===== config.mk =====
export PLATFORM = asap7
export DESIGN_NAME = imem_boot_loader
export DESIGN_NICKNAME = d
export VERILOG_FILES = /design/src/rtl/imem_boot_loader.sv
export SDC_FILE = /design/constraint.sdc
export NUM_CORES = 1
export LEC_CHECK = 0
export BUFFER_PORTS_ARGS = -buffer_cell BUFx2_ASAP7_75t_R
export CAP_MARGIN = 20
export CORE_UTILIZATION = 50
export CORNER = WC
export DETAILED_ROUTE_END_ITERATION = 6
export GPL_TIMING_DRIVEN = 0
export HOLD_SLACK_MARGIN = 15.0
export PLACE_DENSITY = 0.73
export SLEW_MARGIN = 5
export SYNTH_ARGS = -nofsm -noshare
export SYNTH_HDL_FRONTEND = slang
export SYNTH_SLANG_ARGS = --single-unit

===== constraint.sdc =====
# times in ps, capacitances in fF
create_clock -name clk -period 590 [get_ports clk]
set_input_delay 29.5 -clock clk [delete_from_list [all_inputs] [get_ports clk]]
set_output_delay 29.5 -clock clk [all_outputs]
set_load 2 [all_outputs]

===== src/rtl/imem_boot_loader.sv =====
// imem_boot_loader
// Receives a little-endian byte stream, packs it into 32-bit instruction
// words and writes them to instruction memory while the core is held in
// reset. A word whose low seven bits are zero (the halt opcode) ends the
// load and releases the core; filling the memory without one flags an error.
module imem_boot_loader #(
  parameter int ADDR_W = 8
) (
  input  logic              clk,
  input  logic              reset,
  input  logic              start,
  input  logic              byte_valid,
  input  logic [7:0]        byte_data,
  output logic              byte_ready,
  output logic              imem_we,
  output logic [ADDR_W-1:0] imem_addr,
  output logic [31:0]       imem_wdata,
  output logic              cpu_hold,
  output logic              load_done,
  output logic              load_err,
  output logic [ADDR_W:0]   word_count
);

  typedef enum logic [2:0] {
    IDLE,
    RECV,
    WRITE,
    DONE,
    ERR
  } state_t;

  // Word count of the last addressable word; writing it without a halt
  // opcode means memory is full.
  localparam logic [ADDR_W:0] LAST_WORD   = {1'b0, {ADDR_W{1'b1}}};
  localparam logic [ADDR_W:0] COUNT_STEP  = {{ADDR_W{1'b0}}, 1'b1};
  localparam logic [6:0]      HALT_OPCODE = 7'b0000000;

  state_t      state;
  logic [1:0]  lane;
  // Lanes 0..2 of the word being assembled; lane 3 goes straight into
  // imem_wdata together with these when the word completes.
  logic [23:0] low_bytes;

  // Single state machine: all outputs are registered and set together with
  // the transition into the state that owns them.
  always_ff @(posedge clk) begin
    if (reset) begin
      state      <= IDLE;
      lane       <= 2'd0;
      low_bytes  <= 24'd0;
      byte_ready <= 1'b0;
      imem_we    <= 1'b0;
      imem_addr  <= '0;
      imem_wdata <= 32'd0;
      cpu_hold   <= 1'b1;
      load_done  <= 1'b0;
      load_err   <= 1'b0;
      word_count <= '0;
    end else begin
      case (state)
        IDLE, DONE, ERR: begin
          if (start) begin
            state      <= RECV;
            lane       <= 2'd0;
            byte_ready <= 1'b1;
            cpu_hold   <= 1'b1;
            load_done  <= 1'b0;
            load_err   <= 1'b0;
            word_count <= '0;
          end
        end

        RECV: begin
          // byte_ready is always 1 here, so byte_valid alone means accepted.
          if (byte_valid) begin
            case (lane)
              2'd0: low_bytes[7:0]   <= byte_data;
              2'd1: low_bytes[15:8]  <= byte_data;
              2'd2: low_bytes[23:16] <= byte_data;
              default: begin
                imem_wdata <= {byte_data, low_bytes};
                imem_addr  <= word_count[ADDR_W-1:0];
                imem_we    <= 1'b1;
                byte_ready <= 1'b0;
                state      <= WRITE;
              end
            endcase
            // Wraps from 3 back to 0 as the word completes.
            lane <= lane + 2'd1;
          end
        end

        WRITE: begin
          // The strobe lasts exactly this one cycle.
          imem_we    <= 1'b0;
          word_count <= word_count + COUNT_STEP;
          if (imem_wdata[6:0] == HALT_OPCODE) begin
            state     <= DONE;
            cpu_hold  <= 1'b0;
            load_done <= 1'b1;
          end else if (word_count == LAST_WORD) begin
            state    <= ERR;
            load_err <= 1'b1;
          end else begin
            state      <= RECV;
            byte_ready <= 1'b1;
          end
        end

        default: begin
          state      <= IDLE;
          lane       <= 2'd0;
          byte_ready <= 1'b0;
          imem_we    <= 1'b0;
          cpu_hold   <= 1'b1;
          load_done  <= 1'b0;
          load_err   <= 1'b0;
        end
      endcase
    end
  end

endmodule


==> results.sh, run 1 <==
export IMPL_synth_ff_latch_count=83
export IMPL_firstDrtPassIters=4
export IMPL_crit_path_start="state[2]"
export IMPL_critPathMaxFanout=10
export IMPL_synth_nets=466
export IMPL_p_leak_uw=0.983
export IMPL_rsz0062_at_grt="no"
export IMPL_ios=66
export IMPL_synth_ff_type="DFFHQNx1"
export IMPL_pre_cts_ws_ps=113
export IMPL_drv_slew=0
export IMPL_fillers=592
export IMPL_die_width_um=12.6
export IMPL_antenna_cells=0
export IMPL_wl_mm=1.04
export IMPL_status="finished clean"
export IMPL_synth_common_cells="BUFx2 (83), DFFHQNx1 (83), OA211x2 (65)"
export IMPL_fin_ws_ps=98.8
export IMPL_worstReg2RegEnd="low_bytes[10]"
export IMPL_async_flop_share_pct=0
export IMPL_wl_m2_um=407
export IMPL_remaining_drc_errors=0
export IMPL_final_layout_size_suffix_gt1_share_pct=49.5
export IMPL_grt_max_degree=14
export IMPL_numPortBuffers=64
export IMPL_grt_first_pass_wirelength_mm=1.69
export IMPL_grt_usage_pct=8.19
export IMPL_cts_num_sinks=83
export IMPL_r2r_start="state[2]"
export IMPL_die_y_um=12.6
export IMPL_vdd_drop_max_uv=2110
export IMPL_design_area_um2=66.0
export IMPL_cp_endpoint="low_bytes[10]"
export IMPL_synth_top_area_share_pct=43.1
export IMPL_tightest_slew_ps=102
export IMPL_nets=555
export IMPL_clock_root_buffer="BUFx2"
export IMPL_timing_worst_setup_path_type="flip-flop to flip-flop"
export IMPL_wl_m4_um=77
export IMPL_period_share_pct=83.3
export IMPL_hpwl_um=761
export IMPL_syn_instance_count=454
export IMPL_post_route_min_period_ps=491
export IMPL_syn_area_per_cell_um2=0.124
export IMPL_cp_required_ps=670
export IMPL_cp_arrival_ps=571
export IMPL_cts_buffers=9
export IMPL_setup_tns_ps=0
export IMPL_final_cells=623
export IMPL_synthTopCellsByArea="DFFHQNx1 (43%), OA211x2 (13%), BUFx2 (11%)"
export IMPL_cts_tree="done"
export IMPL_cts_resized=0
export IMPL_clock_latency_ps=100
export IMPL_htreeDepth=3
export IMPL_path_clk_slew_ps=61
export IMPL_dpl_cell_count=594
export IMPL_ys_warn_count=1
export IMPL_cap_violations=0
export IMPL_start_util_pct=52.0
export IMPL_reg2regPathDepth=8
export IMPL_rows=38
export IMPL_gp_congestion=0.515
export IMPL_cp_start_kind="flip-flop"
export IMPL_areaGrowthSynthToFinish_pct=17.4
export IMPL_p_per_area_nw_per_um2=4850
export IMPL_fin_skew_ps=9.80
export IMPL_min_path_type="input pin to flip-flop"
export IMPL_syn_area_um2=56.2
export IMPL_wl_m3_um=507
export IMPL_r2r_setup_slack_ps=99
export IMPL_max_slew_margin_rel_pct=68.0
export IMPL_fmax_mhz=2040
export IMPL_drt_wirelength_per_cell_um=1.66
export IMPL_yosys_area_top_type="DFFHQNx1"
export IMPL_ys_types=30
export IMPL_ys_seq_area_share_pct=43.1
export IMPL_die_area_um2=159
export IMPL_setup_violations=0
export IMPL_post_cts_setup_buffers=0
export IMPL_worst_setup_path_end_kind="flip-flop"
export IMPL_final_core_util_pct=61.1
export IMPL_route_vias_total=3970
export IMPL_core_um2=108
export IMPL_drtIter0Drc=105
export IMPL_hold_depth=5
export IMPL_vias_per_cell=6.37
export IMPL_grt_pass1_vias=3655
export IMPL_overflow=0
export IMPL_cts_path_max_buffers=2
export IMPL_detail_route_antenna_nets=0
export IMPL_place_area_um2=63.1
export IMPL_hold_violations=0
## cell type report
class	count	area [um^2]	share of cell area (%)
plain buffers	93	7.10	10.8
clock buffers	14	1.78	2.70
clock inverters	1	0.102	0.155
inverters	62	2.81	4.27
multi-input cells	216	22.1	33.5
flip-flops and latches	83	24.2	36.7
well taps	76	2.22	3.36
repair buffers	78	5.69	8.62
## state kept, by name, summed over array words and instances, names as in the netlist, 2 cells and up
signal / flops
imem_wdata: 32
low_bytes: 24
word_count: 9
imem_addr: 8
state: 3
lane: 2
## what timing repair did
item,CTS,global route
setup endpoints to repair,0,0
hold buffers,13,1
endpoints found under the hold margin,31,5
## kinds of logic after synthesis
kind of cell    synth area share, %
compound gates                 21.6
flops                          43.1
buf+inv                        17.6
simple gates                   17.7
## power breakdown
group,internal [uW],switching (uW)
registers,146,8.58
logic,36.0,41.1
clock network,44.2,43.4
## worst min-delay path by stage
stage                     to  slack (ps)  startpoint
5_1_grt             state[0]          19       start
4_1_cts        word_count[2]          15       reset
3_3_place_gp   word_count[2]          83       reset
2_1_floorplan       state[0]          48       start
3_5_place_dp   word_count[2]          84       reset
6_report            state[0]          24       start
## worst max-delay path: stages, from the launching register on
cell,delay (ps)
DFFHQNx1,121
INVx1,46
OR4x1,79
OR3x1,51
BUFx3,41
BUFx3,45
NAND2x1,19
OA211x2,41
BUFx2,25
## layout by cell type (no fill, tap or decap), drive strengths merged, types with 3 or more instances in the layout
| cell | count |
|---|---|
| AND3 | 5 |
| AO21 | 15 |
| AOI21 | 11 |
| BUF | 185 |
| DFFHQN | 83 |
| INV | 63 |
| NAND2 | 58 |
| NOR2 | 6 |
| OA21 | 5 |
| OA211 | 65 |
| OAI21 | 3 |
| OR2 | 3 |
| OR3 | 30 |
| OR4 | 5 |
## metrics by stage
| step | power [uW] | hold WS (ps) |
|---|---|---|
| global placement | 236 | 83.2 |
| floorplan | 224 | 48.4 |
| finish | 320 | 23.8 |
| detailed placement | 236 | 84.3 |
| global route | 330 | 19.0 |
| CTS | 321 | 15.0 |
## per-layer routing
layer / vias to the layer above / part of all wire (%) / track usage, %
M4: 54 / 7.4 / 2.14
M1: 1615 / - / -
M2: 2097 / 39 / 18.2
M6: 0 / 0 / 0
M3: 204 / 49 / 16.4
M5: 0 / 4.1 / 3.38
M7: - / 0 / 0
(Power assumes the default switching activity.)
==> run 2, diff against run 1 <==
clock period = 500 ps   (was 590 ps; I/O delays follow)
==> results.sh, run 2 (synthesis gave the netlist of run 1 again) <==
export IMPL_die_width_um=12.6
export IMPL_cp_cell_sequence="INVx4 > OR4x1 > OR3x1 > BUFx3 > BUFx3 > NAND2x1 > OA211x2 > BUFx2"
export IMPL_setup_violations=0
export IMPL_drtIter0Drc=115
export IMPL_tightest_slew_ps=103
export IMPL_cts_buffers=9
export IMPL_timing_hold_ws_ps=26.5
export IMPL_cts_resized=0
export IMPL_detail_route_antenna_nets=0
export IMPL_rows=38
export IMPL_status="finished clean"
export IMPL_start_util_pct=52.0
export IMPL_cts_path_max_buffers=2
export IMPL_period_share_pct=94.8
export IMPL_mostFrequentLayoutCell="BUFx2"
export IMPL_worst_setup_path_end_kind="flip-flop"
export IMPL_max_stage_delay_ps=120
export IMPL_gp_congestion=0.515
export IMPL_nets=559
export IMPL_cts_num_sinks=83
export IMPL_areaGrowthSynthToFinish_pct=17.9
export IMPL_fmax_mhz=2110
export IMPL_core_um2=108
export IMPL_hold_violations=0
export IMPL_overflow=0
export IMPL_cp_required_ps=582
export IMPL_vdd_drop_max_uv=2490
export IMPL_p_leak_uw=0.990
export IMPL_remaining_drc_errors=0
export IMPL_largest_register_ffs=32
export IMPL_drv_slew=0
export IMPL_mostFrequentLayoutCells="BUFx2 (175), DFFHQNx1 (83), OA211x2 (65), INVx1 (59), NAND2x1 (58)"
export IMPL_regMostFlops="imem_wdata"
export IMPL_cap_violations=0
export IMPL_ios=66
export IMPL_htreeDepth=3
export IMPL_route_vias_total=3993
export IMPL_setup_tns_ps=0
export IMPL_grt_max_degree=14
export IMPL_cp_arrival_ps=556
export IMPL_p_per_area_nw_per_um2=5700
export IMPL_fin_skew_ps=9.50
export IMPL_firstDrtPassIters=4
export IMPL_critPathMaxFanout=10
export IMPL_vias_per_cell=6.37
export IMPL_max_slew_margin_rel_pct=67.7
export IMPL_critPathTopFamily="simple AND/OR/NAND/NOR gates"
export IMPL_grt_usage_pct=8.19
export IMPL_post_route_min_period_ps=474
export IMPL_die_y_um=12.6
export IMPL_drt_wirelength_per_cell_um=1.66
export IMPL_largestRegisters="imem_wdata: 32 flops, low_bytes: 24 flops, word_count: 9 flops"
export IMPL_timing_worst_setup_path_type="flip-flop to flip-flop"
export IMPL_die_area_um2=159
export IMPL_cp_start_kind="flip-flop"
export IMPL_grt_first_pass_wirelength_mm=1.69
export IMPL_cts_tree="done"
export IMPL_clock_latency_ps=100
export IMPL_grt_pass1_vias=3664
export IMPL_crit_top_cell="BUFx3"
export IMPL_clock_root_buffer="BUFx2"
export IMPL_wl_mm=1.04
export IMPL_path_clk_slew_ps=61
export IMPL_crit_buf_inv=4
export IMPL_antenna_cells=0
export IMPL_final_core_util_pct=61.3
export IMPL_final_layout_size_suffix_gt1_share_pct=49.9
export IMPL_min_path_type="input pin to flip-flop"
export IMPL_rsz0062_at_grt="no"
export IMPL_hpwl_um=761
export IMPL_cpMaxStageDelayCell="DFFHQNx1"
export IMPL_numPortBuffers=64
## run 2: metal layers
metal,vias up,routed length (um),track usage [%],part of all wire (%)
M7,-,0,0,0
M2,2090,400,18.2,38
M4,58,85,2.14,8.2
M1,1623,-,-,-
M5,2,45,3.38,4.3
M6,0,0,0,0
M3,220,510,16.4,49
## run 2: worst min-delay path: stages
cell and delay, ps:
BUFx2 23, BUFx2 33, OA211x2 48, BUFx2 29
## run 2: per-stage QoR
step	instances	worst slack (ps)	total power (uW)	instance area (um^2)
2_1_floorplan	454	51.1	264	56.2
3_3_place_gp	594	24.2	278	63.1
3_5_place_dp	594	22.7	279	63.1
4_1_cts	624	10.9	378	66.0
5_1_grt	627	12.9	390	66.3
6_report	627	25.8	378	66.3
## run 2: worst paths after layout
check | from | end | slack [ps] | depth (start not counted)
worst max register to register | state[1] | low_bytes[22] | 26 | 8
worst min register to register | load_err | load_err | 97 | 2
worst min-delay path | byte_data[1] | low_bytes[17] | 27 | 4
worst max-delay path | state[1] | low_bytes[22] | 26 | 8
## run 2: layout make-up
| cell class | count | area [um^2] |
|---|---|---|
| Fill cell | 594 | 41.8 |
| Clock inverter | 1 | 0.102 |
| Sequential cell | 83 | 24.2 |
| Multi-Input combinational cell | 216 | 22.1 |
| Timing Repair Buffer | 82 | 5.98 |
| Tap cell | 76 | 2.22 |
| Buffer | 93 | 7.10 |
| Inverter | 62 | 2.81 |
| Clock buffer | 14 | 1.78 |
## run 2: timing repair
action                                  in CTS  in global routing
endpoints found under the setup margin       0                  6
hold buffers                                15                  1
setup buffers                                0                  2
endpoints found under the hold margin       32                  1
## run 2: report_power, final
group / internal, uW / switching [uW] / total, uW
combinational: 42.6 / 48.5 / 91.8
clock: 52.2 / 51.5 / 104
sequential: 172 / 10.3 / 182
==> run 3, diff against run 2 <==
CORE_ASPECT_RATIO = 0.8   (was unset)
==> results.sh, run 3 (synthesis gave the netlist of run 1 again) <==
export IMPL_status="finished clean"
export IMPL_antenna_cells=0
export IMPL_vias_per_cell=6.52
export IMPL_route_vias_total=4001
export IMPL_mostFrequentLayoutCell="BUFx2"
export IMPL_regMostFlops="imem_wdata"
export IMPL_path_clk_slew_ps=39
export IMPL_max_slew_margin_rel_pct=66.8
export IMPL_cp_required_ps=574
export IMPL_hold_violations=0
export IMPL_grt_pass1_vias=3649
export IMPL_setup_violations=0
export IMPL_worst_setup_path_end_kind="flip-flop"
export IMPL_cts_path_max_buffers=2
export IMPL_core_um2=109
export IMPL_rsz0062_at_grt="no"
export IMPL_max_stage_delay_ps=115
export IMPL_post_route_min_period_ps=487
export IMPL_htreeDepth=3
export IMPL_overflow=0
export IMPL_numPortBuffers=64
export IMPL_firstDrtPassIters=3
export IMPL_min_path_type="input pin to flip-flop"
export IMPL_cap_violations=0
export IMPL_fin_skew_ps=6.70
export IMPL_nets=553
export IMPL_areaGrowthSynthToFinish_pct=17.9
export IMPL_wl_m3_um=494
export IMPL_largestRegisters="imem_wdata: 32 flops, low_bytes: 24 flops, word_count: 9 flops"
export IMPL_period_share_pct=97.5
export IMPL_wl_m2_um=416
export IMPL_ios=66
export IMPL_critPathMaxFanout=10
export IMPL_wl_mm=1.05
export IMPL_final_core_util_pct=61.0
export IMPL_cpMaxStageDelayCell="DFFHQNx1"
export IMPL_tightest_slew_ps=106
export IMPL_grt_usage_pct=8.28
export IMPL_top_layer="M5"
export IMPL_final_layout_size_suffix_gt1_share_pct=49.5
export IMPL_drt_wirelength_per_cell_um=1.71
export IMPL_cp_cell_sequence="INVx1 > OR4x1 > OR3x1 > BUFx3 > BUFx3 > NAND2x1 > OA211x2 > BUFx2"
export IMPL_vdd_drop_max_uv=2160
export IMPL_crit_top_cell="BUFx3"
export IMPL_grt_max_degree=14
export IMPL_die_area_um2=159
export IMPL_gp_congestion=0.534
export IMPL_start_util_pct=51.8
export IMPL_timing_hold_ws_ps=16.8
export IMPL_die_width_um=13.9
export IMPL_fmax_mhz=2050
export IMPL_cts_resized=0
export IMPL_hpwl_um=769
export IMPL_setup_tns_ps=0
export IMPL_rows=34
export IMPL_p_per_area_nw_per_um2=6090
export IMPL_p_leak_uw=0.996
export IMPL_cts_buffers=9
export IMPL_remaining_drc_errors=0
export IMPL_cp_arrival_ps=561
export IMPL_clock_latency_ps=94
export IMPL_wl_m4_um=92
export IMPL_p_total_uw=403
export IMPL_clock_root_buffer="BUFx4"
export IMPL_grt_first_pass_wirelength_mm=1.70
export IMPL_detail_route_antenna_nets=0
export IMPL_drtIter0Drc=96
export IMPL_cp_start_kind="flip-flop"
export IMPL_timing_worst_setup_path_type="flip-flop to flip-flop"
export IMPL_cts_tree="done"
export IMPL_largest_register_ffs=32
export IMPL_drv_slew=0
export IMPL_cts_num_sinks=83
export IMPL_mostFrequentLayoutCells="BUFx2 (160), DFFHQNx1 (83), OA211x2 (65), INVx1 (59), NAND2x1 (58)"
export IMPL_die_y_um=11.5
[run 3: area by class of cell]
cell class	count	area, um^2
Sequential cell	83	24.2
Timing Repair Buffer	76	5.54
Clock buffer	16	2.51
Tap cell	68	1.98
Buffer	93	7.10
Inverter	62	2.81
Fill cell	619	42.3
Multi-Input combinational cell	216	22.1
[run 3: path summary, 6_finish.rpt]
check	from	end	slack, ps	cells past startpoint
worst max register to register	state[2]	low_bytes[23]	13	8
worst min register to register	lane[1]	lane[1]	95	1
worst max-delay path	state[2]	low_bytes[23]	13	8
worst min-delay path	reset	word_count[2]	17	4
[run 3: critical path: cells and delay by family, from the launching register on]
kind            cells  cell delay (ps)
flops               1              115
compound gates      1               40
simple gates        3              150
buf+inv             4              160
[run 3: power breakdown]
group / internal [uW] / switching (uW) / leakage [uW]
Sequential: 172 / 10.3 / 0.211
Clock: 76.9 / 51.7 / 0.0479
Combinational: 42.3 / 48.9 / 0.737
[run 3: what timing repair did]
item,in CTS,in global routing
endpoints found under the hold margin,19,5
hold buffers,10,2
setup buffers,0,0
[run 3: through the flow]
step | std cells | cell area, um^2 | setup slack [ps]
6_report | 614 | 66.2 | 12.7
5_1_grt | 614 | 66.2 | 0.991
4_1_cts | 612 | 66.1 | 14.5
3_5_place_dp | 586 | 62.8 | 21.6
3_3_place_gp | 586 | 62.8 | 24.3
2_1_floorplan | 454 | 56.2 | 51.1
[run 3: per-layer routing]
metal / track usage [%] / vias up
M7: 0 / -
M6: 0 / 0
M5: 2.94 / 0
M4: 3.14 / 52
M3: 16.2 / 220
M2: 18.3 / 2117
M1: - / 1612
